[src/rtl/and_or_sweeper_if.sv]
// Signal bundle between the sweeper and its surroundings: gate stimulus/response plus
// start/status.
// start is a level request: the sweeper accepts it only in IDLE, on a clock edge where it is high.
interface and_or_sweeper_if #(
    parameter int ERR_W = 4
);
    logic             start;
    logic             A;
    logic             B;
    logic             C;
    logic             Q;
    logic             busy;
    logic             done;
    logic             pass;
    logic [ERR_W-1:0] err_count;
    logic [7:0]       fail_vec;

    modport master (
        input  start, Q,
        output A, B, C, busy, done, pass, err_count, fail_vec
    );

    modport slave (
        output start, Q,
        input  A, B, C, busy, done, pass, err_count, fail_vec
    );
endinterface

[src/rtl/and_or_sweeper.sv]
// Walks {A,B,C} through 000..111, waits SETTLE_CYCLES per vector, then checks Q against
// (A&B)|C. It records per-vector failures and a saturating error count.
module and_or_sweeper #(
    parameter int SETTLE_CYCLES = 1,
    parameter int ERR_W         = 4
) (
    input  logic             clk,
    input  logic             rst_n,
    and_or_sweeper_if.master bus,
    output logic [1:0]       o_dbg_state
);
    localparam int CNT_W = (SETTLE_CYCLES < 2) ? 1 : $clog2(SETTLE_CYCLES + 1);
    localparam logic [CNT_W-1:0] CNT_LOAD = CNT_W'(SETTLE_CYCLES);
    localparam logic [ERR_W-1:0] ERR_MAX  = '1;

    generate
        if (SETTLE_CYCLES < 1) begin : g_bad_settle
            $error("SETTLE_CYCLES must be >= 1");
        end
        if (ERR_W < 4) begin : g_bad_err_w
            $error("ERR_W must be >= 4");
        end
    endgenerate

    typedef enum logic [1:0] {
        S_IDLE   = 2'd0,
        S_WAIT   = 2'd1,
        S_SAMPLE = 2'd2,
        S_DONE   = 2'd3
    } state_t;

    state_t           r_state;
    logic [2:0]       r_idx;
    logic [CNT_W-1:0] r_wait_cnt;
    logic             r_a;
    logic             r_b;
    logic             r_c;
    logic             r_busy;
    logic             r_done;
    logic             r_pass;
    logic [ERR_W-1:0] r_err_count;
    logic [7:0]       r_fail_vec;

    logic             w_exp;
    logic             w_mismatch;
    logic [ERR_W-1:0] w_err_next;
    logic [7:0]       w_fail_next;
    logic [2:0]       w_next_idx;

    // A Q of X or Z counts as a mismatch.
    assign w_exp       = (r_a & r_b) | r_c;
    assign w_mismatch  = (bus.Q !== w_exp);
    assign w_err_next  = (w_mismatch && (r_err_count != ERR_MAX)) ? r_err_count + ERR_W'(1)
                                                                  : r_err_count;
    assign w_fail_next = r_fail_vec | (w_mismatch ? (8'd1 << r_idx) : 8'd0);
    assign w_next_idx  = r_idx + 3'd1;

    always_ff @(posedge clk) begin
        if (!rst_n) begin
            r_state     <= S_IDLE;
            r_idx       <= 3'd0;
            r_wait_cnt  <= '0;
            r_a         <= 1'b0;
            r_b         <= 1'b0;
            r_c         <= 1'b0;
            r_busy      <= 1'b0;
            r_done      <= 1'b0;
            r_pass      <= 1'b0;
            r_err_count <= '0;
            r_fail_vec  <= 8'd0;
        end else begin
            r_done <= 1'b0;
            case (r_state)
                S_IDLE: begin
                    if (bus.start) begin
                        r_state           <= S_WAIT;
                        r_idx             <= 3'd0;
                        {r_a, r_b, r_c}   <= 3'b000;
                        r_wait_cnt        <= CNT_LOAD;
                        r_err_count       <= '0;
                        r_fail_vec        <= 8'd0;
                        r_pass            <= 1'b0;
                        r_busy            <= 1'b1;
                    end
                end
                S_WAIT: begin
                    r_wait_cnt <= r_wait_cnt - CNT_W'(1);
                    if (r_wait_cnt == CNT_W'(1)) begin
                        r_state <= S_SAMPLE;
                    end
                end
                S_SAMPLE: begin
                    r_err_count <= w_err_next;
                    r_fail_vec  <= w_fail_next;
                    if (r_idx == 3'd7) begin
                        // done and pass become visible together in the DONE cycle.
                        r_state <= S_DONE;
                        r_done  <= 1'b1;
                        r_pass  <= (w_err_next == '0);
                    end else begin
                        r_idx           <= w_next_idx;
                        {r_a, r_b, r_c} <= w_next_idx;
                        r_wait_cnt      <= CNT_LOAD;
                        r_state         <= S_WAIT;
                    end
                end
                S_DONE: begin
                    r_state <= S_IDLE;
                    r_busy  <= 1'b0;
                end
                default: r_state <= S_IDLE;
            endcase
        end
    end

    assign bus.A         = r_a;
    assign bus.B         = r_b;
    assign bus.C         = r_c;
    assign bus.busy      = r_busy;
    assign bus.done      = r_done;
    assign bus.pass      = r_pass;
    assign bus.err_count = r_err_count;
    assign bus.fail_vec  = r_fail_vec;
    assign o_dbg_state   = r_state;
endmodule

[src/flat_wrapper.sv]
// flat-port wrapper written by rule: the top's interface ports become plain ports
module and_or_sweeper_flat 
#(
    parameter int SETTLE_CYCLES = 1,
    parameter int ERR_W         = 4
)
  (clk, rst_n, o_dbg_state, bus_start, bus_Q, bus_A, bus_B, bus_C, bus_busy, bus_done, bus_pass, bus_err_count, bus_fail_vec);
  and_or_sweeper_if #(.ERR_W(ERR_W)) bus_i ();
  input  logic clk;
  input  logic rst_n;
  output logic [1:0] o_dbg_state;
  input wire logic [$bits(bus_i.start)-1:0] bus_start;
  input wire logic [$bits(bus_i.Q)-1:0] bus_Q;
  output wire logic [$bits(bus_i.A)-1:0] bus_A;
  output wire logic [$bits(bus_i.B)-1:0] bus_B;
  output wire logic [$bits(bus_i.C)-1:0] bus_C;
  output wire logic [$bits(bus_i.busy)-1:0] bus_busy;
  output wire logic [$bits(bus_i.done)-1:0] bus_done;
  output wire logic [$bits(bus_i.pass)-1:0] bus_pass;
  output wire logic [$bits(bus_i.err_count)-1:0] bus_err_count;
  output wire logic [$bits(bus_i.fail_vec)-1:0] bus_fail_vec;
  assign bus_i.start = bus_start;
  assign bus_i.Q = bus_Q;
  assign bus_A = bus_i.A;
  assign bus_B = bus_i.B;
  assign bus_C = bus_i.C;
  assign bus_busy = bus_i.busy;
  assign bus_done = bus_i.done;
  assign bus_pass = bus_i.pass;
  assign bus_err_count = bus_i.err_count;
  assign bus_fail_vec = bus_i.fail_vec;
  and_or_sweeper #(.SETTLE_CYCLES(SETTLE_CYCLES), .ERR_W(ERR_W)) u_core (.clk(clk), .rst_n(rst_n), .bus(bus_i), .o_dbg_state(o_dbg_state));
endmodule
[config.mk]
export PLATFORM = asap7
export DESIGN_NAME = and_or_sweeper_flat
export DESIGN_NICKNAME = d
export VERILOG_FILES = /design/src/rtl/and_or_sweeper_if.sv /design/src/rtl/and_or_sweeper.sv /design/src/flat_wrapper.sv
export SDC_FILE = /design/constraint.sdc
export NUM_CORES = 1
export LEC_CHECK = 0
export ABC_CLOCK_PERIOD_IN_PS = 301
export BUFFER_PORTS_ARGS = -buffer_cell BUFx2_ASAP7_75t_R
export CAP_MARGIN = 20
export CORE_MARGIN = 0.5
export CORE_UTILIZATION = 60
export CORNER = BC
export CTS_BUF_LIST = BUFx8_ASAP7_75t_R
export DETAILED_ROUTE_END_ITERATION = 16
export HOLD_SLACK_MARGIN = 6.0
export PLACE_DENSITY = 0.93
export SKIP_LAST_GASP = 1
export SLEW_MARGIN = 20
export SYNTH_ARGS = -nofsm -noshare
export SYNTH_HDL_FRONTEND = slang
export SYNTH_SLANG_ARGS = --single-unit
[constraint.sdc]
# times in ps, capacitances in fF
create_clock -name clk -period 301 [get_ports clk]
set_clock_uncertainty 10 [all_clocks]
set_input_delay 60.2 -clock clk [delete_from_list [all_inputs] [get_ports clk]]
set_output_delay 60.2 -clock clk [all_outputs]
set_load 5 [all_outputs]
==> Yosys cells after proc, flatten, opt, wreduce, memory -nomap -nowiden <==
Index checks and enable logic that the tools add are counted.
{ "op_classes": {"multipliers": 0, "n_mux": 27, "addsub": 3, "reduce_logical": 13, "order_cmp": 0, "n_eq_ne": 10, "n_div": 0, "bitwise": 3, "shifts": 1} }
{ "ops": {"columns": ["cell", "count"], "rows": [
  ["$mux W8", 2],
  ["$pmux W8 S2", 1],
  ["$pmux W1 S2", 5],
  ["$reduce_and A3 Y1", 3],
  ["$mux W1", 8],
  ["$mux W4", 2],
  ["$or A8 B8 Y8", 1],
  ["$pmux W2 S4", 1],
  ["$pmux W4 S2", 1],
  ["$reduce_and A2 Y1", 4],
  ["$shl A1 B3 Y8 const A", 1],
  ["$mux W2", 3],
  ["$mux W3", 2],
  ["$pmux W3 S2", 1],
  ["$add A4 B1 Y4 const B", 1],
  ["$eq A2 B2 Y1 const B", 2],
  ["$logic_not A4 Y1", 1],
  ["$ne A2 B1 Y1 const B", 2],
  ["$ne A2 B2 Y1 const B", 2],
  ["$ne A4 B4 Y1 const B", 1],
  ["$reduce_bool A2 Y1", 2],
  ["$add A3 B1 Y3 const B", 1],
  ["$eq A3 B3 Y1 const B", 1],
  ["$pmux W1 S3", 1],
  ["8 further kinds", 8]
]} }
{ "word_totals": {"ramBits": 0, "latch_bits": 0, "rom_bits": 0, "in_bits": 4, "mem_count": 0, "out_inout_bits": 20, "ff_bits": 24} }

==> Longest topological paths before layout <==
Gate-level depths: netlist of run 1.
{ "depth": {"word_depth": 8, "mapped_depth": 5, "mapped_depth_nobuf": 4} }

==> Worst setup path after synthesis of run 1 <==
No wires, ideal clock.
{ "synth_path": {"kind": "register -> register", "start": "register u_core.r_idx[2]", "end": "register u_core.r_c (netlist: u_core.bus.C)", "n_path_buf": 0, "t_arrival_ps": 149.4, "path_stages_with_launch": 5, "required_time_ps": 275.9, "slack_ps": 126.5, "cell_sequence": "DFFHQNx1 > INVx1 > AND4x1 > OA21x2 > OA21x2"} }
{ "synth_between": {"elab_chain_cells": 3} }
{ "synth_rtl": {"columns": ["element", "line", "rtl"], "rows": [
  ["start: declaration", "and_or_sweeper.sv:33", "logic [2:0] r_idx;"],
  ["start signal: assignment", "and_or_sweeper.sv:101", "r_idx <= w_next_idx;"],
  ["$eq A3 B3 Y1", "and_or_sweeper.sv:95", "if (r_idx == 3'd7) begin"],
  ["$ne A2 B2 Y1 (no line)", null, null],
  ["$reduce_and A3 Y1 (no line)", null, null],
  ["end signal: assignment", "and_or_sweeper.sv:102", "{r_a, r_b, r_c} <= w_next_idx;"],
  ["end: declaration", "and_or_sweeper.sv:37", "logic r_c;"]
]} }
No other way between the ends.
A chain may end at the register's enable or synchronous reset.

==> Worst setup path in the final report of run 1 <==
{ "layout_path": {"start": "register u_core.r_state[1] (netlist: u_core.o_dbg_state[1])", "end": "output port o_dbg_state[1]"} }
{ "layout_lines": {"columns": ["element", "line", "rtl"], "rows": [
  ["start: declaration", "and_or_sweeper.sv:32", "state_t r_state;"],
  ["start signal: assignment", "and_or_sweeper.sv:60", "r_state <= S_IDLE;"],
  ["start signal: assignment", "and_or_sweeper.sv:76", "r_state <= S_WAIT;"],
  ["start signal: assignment", "and_or_sweeper.sv:89", "r_state <= S_SAMPLE;"],
  ["end: declaration", "flat_wrapper.sv:11", "output logic [1:0] o_dbg_state;"]
]} }
No word-level cell between the ends.

==> impl_metrics.json, run 1 <==
{
  "worstMarginPinSlew_ps": 68.3,
  "worstHoldStart": "u_core.bus.fail_vec[6]$_SDFFE_PN0P_",
  "syn2layout_area_growth_pct": 19.8,
  "first_iter_violations": 24,
  "grt-ovfl-total": 0,
  "cp-startpoint": "u_core.o_dbg_state[1]$_SDFFE_PN0P_",
  "grt_first_pass_wirelength_microns": 398,
  "cts_buffer_depth": 2,
  "grt_max_degree": 13,
  "drive_gt1_share_pct": 35.6,
  "max_freq_mhz": 4610,
  "ios": 24,
  "nets": 137,
  "synth_top_area_share_pct": 43.7,
  "rsz0062_at_grt": "no",
  "synth_nets": 114,
  "placed_cell_area_sq_um": 16.2,
  "synth_area_leaders": "DFFHQNx1, AO32x1, INVx1, OA21x2, AND2x2",
  "p_per_area_mw_per_mm2": 12700,
  "synth_seq_cells": 21,
  "min_path_type": "reg -> reg",
  "via_per_inst": 6.63,
  "synth-async-reset-ratio_pct": 0,
  "totalNegativeSetupSlack_ps": 0,
  "worstReg2RegStart": "u_core.o_dbg_state[1]$_SDFFE_PN0P_",
  "vdd_drop_max_uv": 4500,
  "cts_sinks": 21,
  "cts_tree": "built",
  "leakagePower_nw": 10.5,
  "drc": 0,
  "worst_ep_required_time_ps": 231,
  "hold_violations": 0,
  "vias": 1101,
  "period_share_pct": 72.1,
  "yosys_warnings": 1,
  "finalSetupViolCount": 0,
  "synth_cells": 110,
  "pre_cts_ws_ps": 119,
  "seq_area_sq_um": 6.12,
  "ctsResizeCount": 0,
  "synth.most_common_cell": "INVx1",
  "wl_microns": 252,
  "gp_congestion": 0.493,
  "grt_usage_pct": 9.10,
  "dieWidth_microns": 5.83,
  "max_cap_viol_count": 0,
  "stdcell_area_sq_um": 16.8,
  "cts-root-buf": "BUFx8",
  "crit_path_start_kind": "flop",
  "drv_slew": 0,
  "crit_type": "reg -> out",
  "synth.avg_cell_area_sq_um": 0.127,
  "htree_levels": 1,
  "firstDrtPassIters": 2,
  "cts_hold_buf": 0,
  "place_hpwl_microns": 184,
  "fillers": 122,
  "cts_buffers": 3,
  "io_buffer_count": 23,
  "clkTransAtPathRegs_ps": 11,
  "start_util_pct": 64.2,
  "core.rowCount": 17,
  "fin_crit_ps": 217,
  "wire_per_inst_microns": 1.52,
  "setup_slack_ps": 84.0,
  "synth_common_cells": "INVx1, DFFHQNx1, AO32x1, OA21x2, AND2x2",
  "end_kind": "output pin",
  "cp.arrival_ps": 147,
  "outcome": "finished clean",
  "yosys.area.top_type": "DFFHQNx1",
  "die_h_microns": 5.83,
  "cts_setup_buffers": 0,
  "grt_pass1_vias": 949,
  "postRouteAntennaNets": 0,
  "fp.coreArea_sq_um": 21.8,
  "max_slew_margin_pct": 78.7,
  "die-area_sq_um": 34.0,
  "syn-cell-area_sq_um": 14.0,
  "antennaDiodeCount": 0,
  "synthFlopType": "DFFHQNx1",
  "multi_input_area_sq_um": 6.40,
  "synth.distinct_cells": 25,
  "seq_area_frac_synth_pct": 43.7,
  "crit_fanout": 9,
  "clock_latency_ps": 33
}
-- cell families (layout without fill, tap and decap cells) --
logic type / after synthesis / after routing / synth area share [%]
compound gates: 31 / 31 / 24.2
simple gates: 28 / 28 / 19.1
buf+inv: 28 / 50 / 10.6
flops: 21 / 21 / 43.7
xor+xnor: 2 / 2 / 2.29
-- cell type report --
cell class | count | share of cell area, %
inverter | 23 | 6.08
tap | 34 | 5.91
clock buffer | 3 | 3.13
sequential | 21 | 36.5
multi-input combinational | 61 | 38.1
clock inverter | 1 | 0.261
timing repair buffer | 23 | 9.99
-- power breakdown --
group          total, mW  internal, mW  switching, mW
Sequential         0.111         0.108        0.00301
Clock             0.0782        0.0460         0.0322
Combinational     0.0242        0.0102         0.0141
-- worst max-delay path, stage by stage (launching register included) --
cell	delay, ps
DFFHQNx1	65
INVx2	22
BUFx2	25
-- final timing paths --
| path | end | slack (ps) | depth (start not counted) |
|---|---|---|---|
| max reg2reg | u_core.bus.C$_SDFFE_PN0P_ | 121 | 4 |
| min | u_core.bus.fail_vec[6]$_SDFFE_PN0P_ | 34 | 2 |
| max | o_dbg_state[1] | 84 | 2 |
| min reg2reg | u_core.bus.fail_vec[6]$_SDFFE_PN0P_ | 34 | 2 |
-- metal layers --
metal | wire length [microns] | track usage [%] | up-vias
M1 | - | - | 430
M2 | 87 | 20.2 | 578
M3 | 129 | 18.9 | 79
M4 | 27 | 2.23 | 14
M5 | 8 | 3.19 | 0
M6 | 0 | 0 | 0
M7 | 0 | 0 | -
-- flip-flops by register name, summed over array words and instances (netlist names), 2 cells and up --
name                  count
u_core.bus.err_count      4
u_core.o_dbg_state        2
u_core.bus.fail_vec       8
u_core.r_idx              2
-- placed cells by master, fill, tap and decap left out --
cell,n
INVx1,23
BUFx2,23
DFFHQNx1,21
AO32x1,11
OA21x2,8
AND2x2,7
AO21x1,5
NOR2x1,4
AND4x1,4
AND3x1,4
OR5x1,3
BUFx8,3
OA211x2,2
OAI21x1,2
NAND2x1,2
OR3x1,2
INVx2,1
XNOR2x2,1
AOI21x1,1
NOR3x1,1
XOR2x2,1
AO33x2,1
AO22x1,1
OR4x1,1
-- stage by stage --
stage / power [mW] / hold slack, ps / utilization (%) / instances
floorplan: 0.134 / 41.8 / - / 110
global placement: 0.138 / 33.1 / 74.3 / 162
detailed placement: 0.138 / 33.3 / 74.3 / 162
CTS: 0.214 / 33.8 / 76.9 / 166
global route: 0.218 / 34.9 / 76.9 / 166
finish: 0.214 / 33.5 / 76.9 / 166
Note: power is estimated with default switching activity, not from simulation.
==> run 2: changes to the inputs <==
Settings changed: ABC_CLOCK_PERIOD_IN_PS 301 to 207, CORE_UTILIZATION 60 to 56, PLACE_DENSITY 0.93 to 0.88.
Clock period 301 ps to 207 ps, I/O delays scaled along.
==> impl_metrics.json, run 2 (same netlist as run 1, synthesis figures left out) <==
{
  "grt_pass1_vias": 1018,
  "nets": 141,
  "grt_usage_pct": 9.45,
  "p_per_area_mw_per_mm2": 18200,
  "vias": 1099,
  "rsz0062_at_grt": "no",
  "fin_crit_ps": 196,
  "via_per_inst": 6.39,
  "hold_violations": 0,
  "totalNegativeSetupSlack_ps": 0,
  "place_hpwl_microns": 186,
  "mostFrequentLayoutCells": "INVx1, BUFx2, DFFHQNx1",
  "vdd_drop_max_uv": 7600,
  "wire_per_inst_microns": 1.43,
  "cts_hold_buf": 0,
  "largest_reg_flops": 8,
  "wl_microns": 246,
  "cp.arrival_ps": 144,
  "io_buffer_count": 23,
  "worst_ep_required_time_ps": 156,
  "clock_latency_ps": 34,
  "drv_slew": 0,
  "die_h_microns": 6.00,
  "worstMarginPinSlew_ps": 53.8,
  "gp_congestion": 0.498,
  "crit_type": "reg -> out",
  "syn2layout_area_growth_pct": 22.7,
  "pre_cts_ws_ps": 31.6,
  "ios": 24,
  "dieWidth_microns": 6.00,
  "antennaDiodeCount": 0,
  "grt_first_pass_wirelength_microns": 423,
  "grt-ovfl-total": 0,
  "leakagePower_nw": 11.0,
  "max_cap_viol_count": 0,
  "max_slew_margin_pct": 83.2,
  "drive_gt1_share_pct": 37.5,
  "setup_slack_ps": 11.2,
  "end_kind": "output pin",
  "cts_buffer_depth": 2,
  "whs_ps": 20.7,
  "core.rowCount": 18,
  "worstHoldStart": "rst_n",
  "cts_setup_buffers": 0,
  "period_share_pct": 94.6,
  "ctsResizeCount": 0,
  "firstDrtPassIters": 2,
  "cp-startpoint": "u_core.o_dbg_state[0]$_SDFFE_PN0P_",
  "start_util_pct": 58.7,
  "cts_buffers": 3,
  "postRouteAntennaNets": 0,
  "htree_levels": 1,
  "fillers": 135,
  "power_mw": 0.313,
  "finalSetupViolCount": 0,
  "clkTransAtPathRegs_ps": 12,
  "seq_area_sq_um": 6.12,
  "multi_input_area_sq_um": 6.40,
  "cts_sinks": 21,
  "cts_tree": "built",
  "max_freq_mhz": 5110,
  "final_core_util_pct": 72.0,
  "drc": 0,
  "fp.coreArea_sq_um": 23.9,
  "min_path_type": "in -> reg",
  "die-area_sq_um": 36.0,
  "cts-root-buf": "BUFx8",
  "grt_max_degree": 13,
  "outcome": "finished clean",
  "crit_fanout": 10,
  "worstReg2RegStart": "u_core.r_idx[2]$_SDFFE_PN0P_",
  "crit_path_start_kind": "flop",
  "first_iter_violations": 14
}
==> run 2: worst max-delay path, cell delays in order (launching register included) <==
cell      delay [ps]
DFFHQNx1          58
INVx1             24
BUFx2             26
==> run 2: path summary, 6_finish.rpt <==
check	to	slack (ps)	cells after the start
min reg2reg	u_core.bus.fail_vec[3]$_SDFFE_PN0P_	34	2
max	o_dbg_state[0]	11	2
max reg2reg	u_core.bus.err_count[2]$_SDFFE_PN0P_	37	4
min	u_core.r_idx[1]$_SDFFE_PN0P_	21	2
==> run 2: metrics by stage <==
stage,instances,area [sq um]
6_report,172,17.2
5_1_grt,172,17.2
3_3_place_gp,168,16.6
2_1_floorplan,110,14.0
3_5_place_dp,168,16.6
4_1_cts,172,17.2
==> run 2: per-layer routing <==
layer	GRT usage (%)	wire length, microns
M2	20.6	91
M3	18.3	119
M4	3.63	25
M5	3.87	9
M6	0	0
M7	0	0
==> run 2: layout make-up <==
cell class                      instances  area share, %
Clock inverter                          1          0.254
Timing Repair Buffer                   27           11.8
Sequential cell                        21           35.6
Clock buffer                            3           3.05
Inverter                               23           5.94
Multi-Input combinational cell         61           37.2
Tap cell                               36           6.11
==> run 2: where the power goes <==
group / total [mW] / internal, mW / switching [mW] / leakage, nW
sequential: 0.161 / 0.158 / 0.00328 / 3.44
clock: 0.116 / 0.0670 / 0.0490 / 0.473
combinational: 0.0364 / 0.0152 / 0.0211 / 7.11
